--- src/rtl/fht_pkg.sv ---
// Shared definitions for the FHT host-side I/O path: frame geometry, control
// states and the bit-reversal used to scatter input samples across the banks.
package fht_pkg;

    localparam int N_POINT = 1024;
    localparam int N_BANK  = 4;
    localparam int LOG2_N  = 10;

    typedef enum logic [2:0] {
        IDLE,
        LOAD,
        START,
        WAIT_BUSY,
        WAIT_DONE,
        UNLOAD,
        DRAIN
    } state_e;

    function automatic logic [LOG2_N-1:0] bitrev10(input logic [LOG2_N-1:0] n);
        logic [LOG2_N-1:0] r;
        for (int i = 0; i < LOG2_N; i++) begin
            r[i] = n[LOG2_N-1-i];
        end
        return r;
    endfunction

endpackage

--- src/rtl/fht_out_skid.sv ---
// Small synchronous FIFO absorbing RAM read data in flight while the output
// stream is stalled; entries carry the sample plus its end-of-frame flag.
module fht_out_skid #(
    parameter int DEPTH = 3,
    parameter int W     = 17,
    parameter int CW    = $clog2(DEPTH + 1)
) (
    input  logic          clk_i,
    input  logic          rst_ni,
    input  logic          push_i,
    input  logic [W-1:0]  push_data_i,
    output logic          out_valid_o,
    output logic [W-1:0]  out_data_o,
    input  logic          out_ready_i,
    output logic [CW-1:0] count_o
);

    localparam int PW = (DEPTH > 1) ? $clog2(DEPTH) : 1;

    logic [W-1:0]  mem_q [DEPTH];
    logic [PW-1:0] wr_ptr_q, rd_ptr_q;
    logic [CW-1:0] cnt_q;
    logic          pop, do_push;

    function automatic logic [PW-1:0] ptr_inc(input logic [PW-1:0] p);
        return (p == PW'(DEPTH - 1)) ? '0 : p + PW'(1);
    endfunction

    assign out_valid_o = (cnt_q != '0);
    assign out_data_o  = mem_q[rd_ptr_q];
    assign count_o     = cnt_q;
    assign pop         = out_valid_o & out_ready_i;
    // A push into a full FIFO is legal only when the head leaves in the same cycle.
    assign do_push     = push_i & ((cnt_q != CW'(DEPTH)) | pop);

    always_ff @(posedge clk_i or negedge rst_ni) begin
        if (!rst_ni) begin
            wr_ptr_q <= '0;
            rd_ptr_q <= '0;
            cnt_q    <= '0;
            for (int i = 0; i < DEPTH; i++) begin
                mem_q[i] <= '0;
            end
        end else begin
            if (do_push) begin
                mem_q[wr_ptr_q] <= push_data_i;
                wr_ptr_q        <= ptr_inc(wr_ptr_q);
            end
            if (pop) begin
                rd_ptr_q <= ptr_inc(rd_ptr_q);
            end
            case ({do_push, pop})
                2'b10:   cnt_q <= cnt_q + CW'(1);
                2'b01:   cnt_q <= cnt_q - CW'(1);
                default: cnt_q <= cnt_q;
            endcase
        end
    end

endmodule

--- src/rtl/fht_io_control.sv ---
// Loads a 1024-sample frame into bank set A in bit-reversed order, kicks the
// FHT controller, then streams the result back out in natural order.
module fht_io_control
    import fht_pkg::*;
#(
    parameter int A_BIT  = 8,
    parameter int D_BIT  = 16,
    parameter int RD_LAT = 2
) (
    input  logic               iCLK,
    input  logic               iRESET,
    input  logic               iIN_VALID,
    input  logic [D_BIT-1:0]   iIN_DATA,
    output logic               oIN_READY,
    output logic [D_BIT-1:0]   oWR_DATA,
    output logic [3:0]         oWE,
    output logic [A_BIT-1:0]   oADDR_WR,
    output logic               oFHT_START,
    input  logic               iFHT_RDY,
    input  logic               iSRC_SEL,
    output logic [A_BIT-1:0]   oADDR_RD,
    output logic               oRD_SET,
    input  logic [4*D_BIT-1:0] iRD_DATA,
    output logic               oOUT_VALID,
    output logic [D_BIT-1:0]   oOUT_DATA,
    input  logic               iOUT_READY,
    output logic               oOUT_LAST,
    output logic               oBUSY
);

    localparam int DEPTH = RD_LAT + 1;
    localparam int CW    = $clog2(DEPTH + 1);
    localparam logic [LOG2_N-1:0] LAST_IDX = LOG2_N'(N_POINT - 1);

    state_e              state_q, state_d;
    logic [LOG2_N-1:0]   in_cnt_q, rd_cnt_q;
    logic                rd_set_q;
    logic [N_BANK-1:0]   we_q;
    logic [A_BIT-1:0]    addr_wr_q;
    logic [D_BIT-1:0]    wr_data_q;
    logic [RD_LAT-1:0]   tag_vld_q;
    logic [1:0]          tag_bank_q [RD_LAT];
    logic                tag_last_q [RD_LAT];

    logic                in_ready, accept, issue, pop, push;
    logic [LOG2_N-1:0]   rev;
    logic [CW-1:0]       fifo_cnt, inflight;
    logic [D_BIT-1:0]    rd_word;
    logic                fifo_valid;
    logic [D_BIT:0]      fifo_head;

    assign in_ready = (state_q == IDLE) || (state_q == LOAD);
    assign accept   = iIN_VALID & in_ready;
    assign rev      = bitrev10(in_cnt_q);
    assign pop      = fifo_valid & iOUT_READY;
    assign push     = tag_vld_q[RD_LAT-1];

    always_comb begin
        inflight = '0;
        for (int i = 0; i < RD_LAT; i++) begin
            inflight = inflight + CW'(tag_vld_q[i]);
        end
    end

    // Credit check: a slot freed by this cycle's pop may be claimed by a new read.
    assign issue = (state_q == UNLOAD) &&
                   ((32'(fifo_cnt) + 32'(inflight) + 32'd1) <= (32'(DEPTH) + 32'(pop)));

    always_comb begin
        rd_word = iRD_DATA[D_BIT-1:0];
        case (tag_bank_q[RD_LAT-1])
            2'd0:    rd_word = iRD_DATA[D_BIT-1:0];
            2'd1:    rd_word = iRD_DATA[2*D_BIT-1:D_BIT];
            2'd2:    rd_word = iRD_DATA[3*D_BIT-1:2*D_BIT];
            default: rd_word = iRD_DATA[4*D_BIT-1:3*D_BIT];
        endcase
    end

    always_comb begin
        state_d = state_q;
        case (state_q)
            IDLE:      if (accept) state_d = LOAD;
            LOAD:      if (accept && (in_cnt_q == LAST_IDX)) state_d = START;
            START:     state_d = WAIT_BUSY;
            WAIT_BUSY: if (!iFHT_RDY) state_d = WAIT_DONE;
            WAIT_DONE: if (iFHT_RDY) state_d = UNLOAD;
            UNLOAD:    if (issue && (rd_cnt_q == LAST_IDX)) state_d = DRAIN;
            DRAIN:     if (pop && fifo_head[D_BIT]) state_d = IDLE;
            default:   state_d = IDLE;
        endcase
    end

    always_ff @(posedge iCLK or negedge iRESET) begin
        if (!iRESET) begin
            state_q   <= IDLE;
            in_cnt_q  <= '0;
            rd_cnt_q  <= '0;
            rd_set_q  <= 1'b0;
            we_q      <= '0;
            addr_wr_q <= '0;
            wr_data_q <= '0;
            tag_vld_q <= '0;
            for (int i = 0; i < RD_LAT; i++) begin
                tag_bank_q[i] <= '0;
                tag_last_q[i] <= 1'b0;
            end
        end else begin
            state_q <= state_d;

            if (accept) begin
                we_q      <= N_BANK'(1) << rev[1:0];
                addr_wr_q <= A_BIT'(rev[LOG2_N-1:2]);
                wr_data_q <= iIN_DATA;
                in_cnt_q  <= in_cnt_q + LOG2_N'(1);
            end else begin
                we_q <= '0;
            end

            if ((state_q == WAIT_DONE) && iFHT_RDY) begin
                rd_set_q <= iSRC_SEL;
            end

            if (issue) begin
                rd_cnt_q <= rd_cnt_q + LOG2_N'(1);
            end

            // Bank tag and end-of-frame flag ride alongside each read for RD_LAT cycles.
            tag_vld_q[0]  <= issue;
            tag_bank_q[0] <= rd_cnt_q[1:0];
            tag_last_q[0] <= (rd_cnt_q == LAST_IDX);
            for (int i = 1; i < RD_LAT; i++) begin
                tag_vld_q[i]  <= tag_vld_q[i-1];
                tag_bank_q[i] <= tag_bank_q[i-1];
                tag_last_q[i] <= tag_last_q[i-1];
            end
        end
    end

    fht_out_skid #(
        .DEPTH (DEPTH),
        .W     (D_BIT + 1),
        .CW    (CW)
    ) u_skid (
        .clk_i       (iCLK),
        .rst_ni      (iRESET),
        .push_i      (push),
        .push_data_i ({tag_last_q[RD_LAT-1], rd_word}),
        .out_valid_o (fifo_valid),
        .out_data_o  (fifo_head),
        .out_ready_i (iOUT_READY),
        .count_o     (fifo_cnt)
    );

    assign oIN_READY  = in_ready;
    assign oWE        = we_q;
    assign oADDR_WR   = addr_wr_q;
    assign oWR_DATA   = wr_data_q;
    assign oFHT_START = (state_q == START);
    assign oBUSY      = (state_q != IDLE);
    assign oADDR_RD   = A_BIT'(rd_cnt_q[LOG2_N-1:2]);
    assign oRD_SET    = rd_set_q;
    assign oOUT_VALID = fifo_valid;
    assign oOUT_DATA  = fifo_head[D_BIT-1:0];
    assign oOUT_LAST  = fifo_valid & fifo_head[D_BIT];

endmodule

--- config.mk ---
export PLATFORM = ihp-sg13g2
export DESIGN_NAME = fht_io_control
export DESIGN_NICKNAME = d
export VERILOG_FILES = /design/src/rtl/fht_pkg.sv /design/src/rtl/fht_out_skid.sv /design/src/rtl/fht_io_control.sv
export SDC_FILE = /design/constraint.sdc
export NUM_CORES = 1
export LEC_CHECK = 0
export BUFFER_PORTS_ARGS = -buffer_cell sg13g2_buf_4
export CORE_ASPECT_RATIO = 1.1
export CORE_MARGIN = 35
export CORE_UTILIZATION = 35
export CTS_CLUSTER_SIZE = 6
export DETAILED_ROUTE_END_ITERATION = 6
export SLEW_MARGIN = 20
export SYNTH_ARGS = -nofsm -noshare
export SYNTH_HDL_FRONTEND = slang
export SYNTH_SLANG_ARGS = --single-unit
--- constraint.sdc ---
create_clock -name iCLK -period 2.1 [get_ports iCLK]
set_input_delay 0.42 -clock iCLK [delete_from_list [all_inputs] [get_ports iCLK]]
set_output_delay 0.42 -clock iCLK [all_outputs]
set_load 0.02 [all_outputs]
==> flow_metrics.py, run 1 <==
metrics = {
    "die": {
        "die-area_um2": 57400,
        "placementRows": 46,
        "initial_core_util": 0.359,
        "die_h_um": 248,
        "nWellTaps": 0,
        "die_w_um": 232,
        "ioPinCount": 144,
        "coreArea_um2": 28000,
    },
    "final_layout": {
        "regArea_um2": 5730,
        "antenna_cells": 0,
        "drive_gt1_frac": 0.309,
        "stdcell_count": 653,
        "synthToLayoutAreaGrowth_pct": 34.8,
        "fill_cells": 1529,
        "final_nets": 730,
        "multi_input_area_um2": 3810,
        "fin_util": 0.484,
    },
    "logic_synthesis": {
        "ys_ff_latch": 117,
        "syn_inst": 442,
        "syn_avg_cell_area_um2": 22.8,
        "yosys-top-cells-count": "117 x dfrbpq_1, 77 x mux2_1, 37 x nand2_1, 25 x a21oi_1, 22 x o21ai_1",
        "synth_area_leaders": "dfrbpq_1 57%, mux2_1 14%, mux4_1 6.1%",
        "yosysSeqAreaShare": 0.569,
        "synth.most_common_cell": "dfrbpq_1",
        "syn_nets": 528,
        "synth_top_area_share": 0.569,
        "synth_top_area_cell": "dfrbpq_1",
        "synth_cell_types": 36,
        "syn-cell-area_um2": 10100,
        "yosys_warnings": 1,
        "yosys_most_used_dff": "dfrbpq_1",
    },
    "route": {
        "ant_nets": 0,
        "drcViolationCount": 0,
        "viasPerCell": 6.04,
        "totalWireLength_um": 23200,
        "firstDrtPassIters": 5,
        "drt_iter0_drc": 160,
        "wl_per_cell_um": 35.6,
        "vias": 3943,
    },
    "global_route": {
        "grt_first_pass_wirelength_um": 33700,
        "grt_util_all_layers": 0.0532,
        "antenna_found_initial": 0,
        "grt-ovfl-total": 0,
        "grt_pass1_vias": 4242,
        "grt_max_degree": 17,
    },
    "sta": {
        "finalHoldViolations": 0,
        "fin_skew_ps": 4.88,
        "tightest_slew_ps": 367,
        "finalCritPeriodShare": 0.891,
        "period_minus_slack_ps": 1870,
        "drv_fanout": 1,
        "relSlewSlack": 0.854,
        "setup_violations": 0,
        "hold_ws_ps": 193,
        "rsz0062_at_grt": "false",
        "fin_setup_tns_ps": 0,
        "fmax_ghz": 0.535,
        "final_max_slew_viol_count": 0,
    },
    "placement": {
        "io_buffers": 143,
        "gp_congestion": 0.575,
        "dpl.hpwl_um": 18400,
        "dp_cells": 593,
    },
    "setup_path": {
        "worst_ep_arrival_time_ps": 1450,
        "startpoint_type": "register",
        "critPathRequiredTime_ps": 1680,
        "timing.setup.critical_path_class": "reg2out",
        "crit_fanout": 8,
        "endpoint_kind": "primary output",
    },
    "cts": {
        "cts_buffer_depth": 3,
        "clkTransAtPathRegs_ps": 20,
        "ctsResizeCount": 0,
        "hold_buffers": 0,
        "cts.sinks": 117,
        "cts_max_level": 5,
        "ctsRootBufferMaster": "buf_8",
        "cts_setup_buffers": 0,
        "cts_tree": "built",
        "cts-buffers-inserted": 49,
        "clkLatencyLatePin_ps": 370,
    },
    "flow_run": {
        "cap_violations": 0,
    },
    "run_status": {
        "violations": "max-fanout violations",
        "outcome": "finished with violations",
    },
    "power": {
        "power.density_nw_per_um2": 506,
        "power.leakage_uw": 1.03,
        "ir_worst_vdd_mv": 4.71,
        "finalPower_uw": 6870,
    },
    "hold_path": {
        "hold_class": "reg2reg",
    },
}
==> worst paths after layout <==
| kind | from | endpoint | slack [ps] | depth (start not counted) |
|---|---|---|---|---|
| max | u_skid.rd_ptr_q[0]$_DFFE_PN0P_ | oOUT_DATA[4] | 230 | 6 |
| min | tag_last_q[1]$_DFF_PN0_ | tag_last_q[0]$_DFF_PN0_ | 190 | 0 |
| max reg2reg | u_skid.count_o[1]$_DFFE_PN0P_ | u_skid.mem_q[34]$_DFFE_PN0P_ | 630 | 7 |
| min reg2reg | tag_last_q[1]$_DFF_PN0_ | tag_last_q[0]$_DFF_PN0_ | 190 | 0 |
| max in group asynchronous | iRESET | u_skid.mem_q[50]$_DFFE_PN0P_ | 1220 | 4 |
| min in group asynchronous | iRESET | oWE[3]$_DFF_PN0_ | 420 | 2 |
==> layout by cell type (no fill, tap or decap) <==
cell type,instances
buf_4,143
dfrbpq_1,117
mux2_1,77
buf_1,44
nand2_1,37
buf_8,33
a21oi_1,25
o21ai_1,22
nor2b_1,19
xnor2_1,18
inv_1,17
mux4_1,16
buf_16,16
and2_1,10
nand3_1,8
nor3_1,7
nor2_1,7
nand2b_1,6
and3_1,4
nand4_1,4
a221oi_1,3
xor2_1,3
buf_2,3
a21o_1,2
or2_2,1
nor2_2,1
inv_2,1
and4_1,1
nand2b_2,1
nor2b_2,1
and2_2,1
a22oi_1,1
and4_2,1
nand3b_1,1
or4_1,1
or2_1,1
==> flip-flops by register name, indices dropped and copies added, names as in the netlist, 3 cells and up <==
name / count
oWR_DATA: 16
tag_bank_q: 4
state_q: 3
rd_cnt_q: 10
u_skid.mem_q: 51
oWE: 4
oADDR_WR: 8
in_cnt_q: 10
==> metal layers <==
layer | vias up | global-route usage | wire [µm] | share of wire
Metal2 | 1832 | 0.137 | 13300 | 0.57
Metal4 | 2 | 0 | 99 | 0.0043
Metal3 | 24 | 0.0818 | 9870 | 0.42
Metal5 | - | 0 | 8 | 0.00034
Metal1 | 2085 | - | - | -
==> metrics by stage <==
stage,cell area (µm²),worst slack (ps)
after floorplan,10100,760
after global placement,12000,553
final,13600,229
after detailed placement,12000,537
after global routing,13600,106
after CTS,13600,194
==> critical path, cell delays in order, from the launching register on <==
cell and delay [ps]:
dfrbpq_1 240, buf_2 160, buf_1 150, buf_1 180, a21oi_1 90, o21ai_1 120, buf_4 150
==> final cells by class <==
type,count,area share
multi-input cells,279,0.281
inverters,7,0.00294
repair buffers,190,0.178
clock buffers,49,0.111
flip-flops and latches,117,0.422
clock inverters,11,0.00441
==> kinds of logic (layout without fill, tap and decap cells) <==
kind of cell,after synthesis,after routing,share of synthesized area
DFF,117,117,0.569
xor gates and xnor gates,21,21,0.0303
muxes,93,93,0.199
buffers and inverters,46,257,0.0523
AOI/OAI and AO/OA,53,53,0.0503
and+or+nand+nor,112,112,0.0987
==> report_power, final <==
group          switching, µW  internal, µW
clock                    883          2270
sequential              76.1          3210
combinational            180           252
total                   1140          5730
No activity file was read; power rests on OpenSTA's default activity.
==> run 2: changes to the inputs <==
--- a/config.mk
+++ b/config.mk
@@ -11,6 +11,7 @@
 export CORE_UTILIZATION = 35
 export CTS_CLUSTER_SIZE = 6
 export DETAILED_ROUTE_END_ITERATION = 6
+export PLACE_DENSITY = 0.53
 export SLEW_MARGIN = 20
 export SYNTH_ARGS = -nofsm -noshare
 export SYNTH_HDL_FRONTEND = slang
==> run 2 against run 1 <==
The run still ends with max-fanout violations unresolved; via count is 3.2% lower; die area stayed put; cell area is essentially flat; register-to-register slack improved by 30 ps; global-route usage hardly changed; largest cell class unchanged; cell count unchanged.
==> flow_metrics.py, run 2 (synthesis results as in run 1) <==
metrics = {
    "die": {
        "initial_core_util": 0.359,
        "nWellTaps": 0,
        "ioPinCount": 144,
        "coreArea_um2": 28000,
        "placementRows": 46,
        "die_h_um": 248,
        "die-area_um2": 57400,
        "die_w_um": 232,
    },
    "route": {
        "firstDrtPassIters": 4,
        "drcViolationCount": 0,
        "metal3WireLength_um": 11000,
        "vias": 3816,
        "wl_metal2_um": 11700,
        "metal4WireLength_um": 64,
        "viasPerCell": 5.84,
        "wl_per_cell_um": 34.8,
        "ant_nets": 0,
        "totalWireLength_um": 22700,
        "drt_iter0_drc": 81,
    },
    "setup_path": {
        "timing.rr.start": "u_skid.count_o[1]$_DFFE_PN0P_",
        "path_buf_inv": 4,
        "crit_fanout": 8,
        "endpoint_kind": "primary output",
        "critPathRequiredTime_ps": 1680,
        "startpoint_type": "register",
        "crit_path_max_incr_delay_ps": 240,
        "timing.setup.critical_path_class": "reg2out",
        "worst_ep_arrival_time_ps": 1480,
        "crit_family": "buffers and inverters",
        "r2r-end": "u_skid.mem_q[24]$_DFFE_PN0P_",
        "path_cells": "buf_1 > buf_2 > buf_1 > a21oi_1 > o21ai_1 > buf_4",
        "crit_path_frequent_cell": "buf_1",
        "reg2reg_depth": 7,
        "critPathSlowestCell": "dfrbpq_1",
        "regToRegSetupSlack_ps": 660,
    },
    "cts": {
        "cts_setup_buffers": 0,
        "ctsResizeCount": 0,
        "ctsRootBufferMaster": "buf_8",
        "cts-buffers-inserted": 49,
        "cts_tree": "built",
        "hold_buffers": 0,
        "cts_max_level": 5,
        "clkLatencyLatePin_ps": 370,
        "clkTransAtPathRegs_ps": 20,
        "cts.sinks": 117,
        "cts_buffer_depth": 3,
    },
    "hold_path": {
        "hold_path_depth": 0,
        "hold_class": "reg2reg",
        "worstHoldStart": "tag_bank_q[3]$_DFF_PN0_",
        "whs_endpoint": "tag_bank_q[1]$_DFF_PN0_",
    },
    "final_layout": {
        "largest-register": "u_skid.mem_q",
        "final_nets": 730,
        "drive_gt1_frac": 0.315,
        "synthToLayoutAreaGrowth_pct": 34.8,
        "final_cell_mix": "143 x buf_4, 117 x dfrbpq_1, 77 x mux2_1",
        "largest_reg_flops": 51,
        "antenna_cells": 0,
        "regArea_um2": 5730,
        "fill_cells": 1570,
        "fin_util": 0.484,
        "multi_input_area_um2": 3810,
        "final_common_cell": "buf_4",
    },
    "sta": {
        "fin_skew_ps": 7.13,
        "finalHoldViolations": 0,
        "setup_violations": 0,
        "final_max_slew_viol_count": 0,
        "drv_fanout": 1,
        "period_minus_slack_ps": 1900,
        "finalCritPeriodShare": 0.906,
        "fin_setup_tns_ps": 0,
        "tightest_slew_ps": 396,
        "fmax_ghz": 0.526,
        "relSlewSlack": 0.842,
        "rsz0062_at_grt": "false",
    },
    "run_status": {
        "outcome": "finished with violations",
        "violations": "max-fanout violations",
    },
    "placement": {
        "io_buffers": 143,
        "gp_congestion": 0.566,
        "dpl.hpwl_um": 18200,
    },
    "global_route": {
        "grt_util_all_layers": 0.0528,
        "grt_max_degree": 17,
        "grt-ovfl-total": 0,
        "antenna_found_initial": 0,
        "grt_first_pass_wirelength_um": 33700,
        "grt_pass1_vias": 4304,
    },
    "power": {
        "power.density_nw_per_um2": 505,
        "power.leakage_uw": 1.02,
        "ir_worst_vdd_mv": 4.57,
    },
    "flow_run": {
        "cap_violations": 0,
    },
}
## run 2: changes by cell type in the layout (fill, tap and decap cells not counted)
cell / change
buf_2: +4
buf_1: -4
## run 2: through the flow
stage / power [µW] / hold WS, ps / instances / worst slack [ps] / instance area, µm²
final: 6860 / 190 / 653 / 198 / 13600
after global routing: 7080 / 199 / 653 / 62.3 / 13600
after CTS: 6910 / 189 / 653 / 183 / 13600
after detailed placement: 3750 / 184 / 593 / 528 / 12000
after global placement: 3740 / 184 / 593 / 551 / 12000
after floorplan: 3470 / 184 / 442 / 760 / 10100
## run 2: how the worst max path moves through the flow
stage / startpoint / end / slack (ps) / cells past startpoint
after global routing: u_skid.rd_ptr_q[0]$_DFFE_PN0P_ / oOUT_DATA[12] / 60 / 6
after global placement: iOUT_READY / rd_cnt_q[4]$_DFFE_PN0P_ / 550 / 7
after CTS: u_skid.rd_ptr_q[0]$_DFFE_PN0P_ / oOUT_DATA[11] / 180 / 6
after floorplan: iOUT_READY / rd_cnt_q[4]$_DFFE_PN0P_ / 760 / 7
after detailed placement: iOUT_READY / rd_cnt_q[4]$_DFFE_PN0P_ / 530 / 7
final: u_skid.rd_ptr_q[0]$_DFFE_PN0P_ / oOUT_DATA[10] / 200 / 6
## run 2: layout make-up
class,instances,share of cell area
Inverter,7,0.00294
Clock buffer,49,0.111
Clock inverter,11,0.00441
Timing Repair Buffer,190,0.179
Multi-Input combinational cell,279,0.281
Sequential cell,117,0.422
## run 2: report_power, final
part	switching, µW	total (µW)	internal, µW
sequential	77.6	3280	3210
combinational	177	430	253
clock	880	3150	2270
## run 2: worst register-to-register path, stage delays in order (launching register included)
cell	delay (ps)
dfrbpq_1	210
buf_1	140
nand2_1	70
o21ai_1	190
nor2_1	90
nand2_1	100
buf_1	280
mux2_1	230
## run 2: per-layer routing
metal / part of all wire / GRT usage
Metal2: 0.51 / 0.122
Metal3: 0.48 / 0.0923
Metal4: 0.0028 / 0
Metal5: 0 / 0
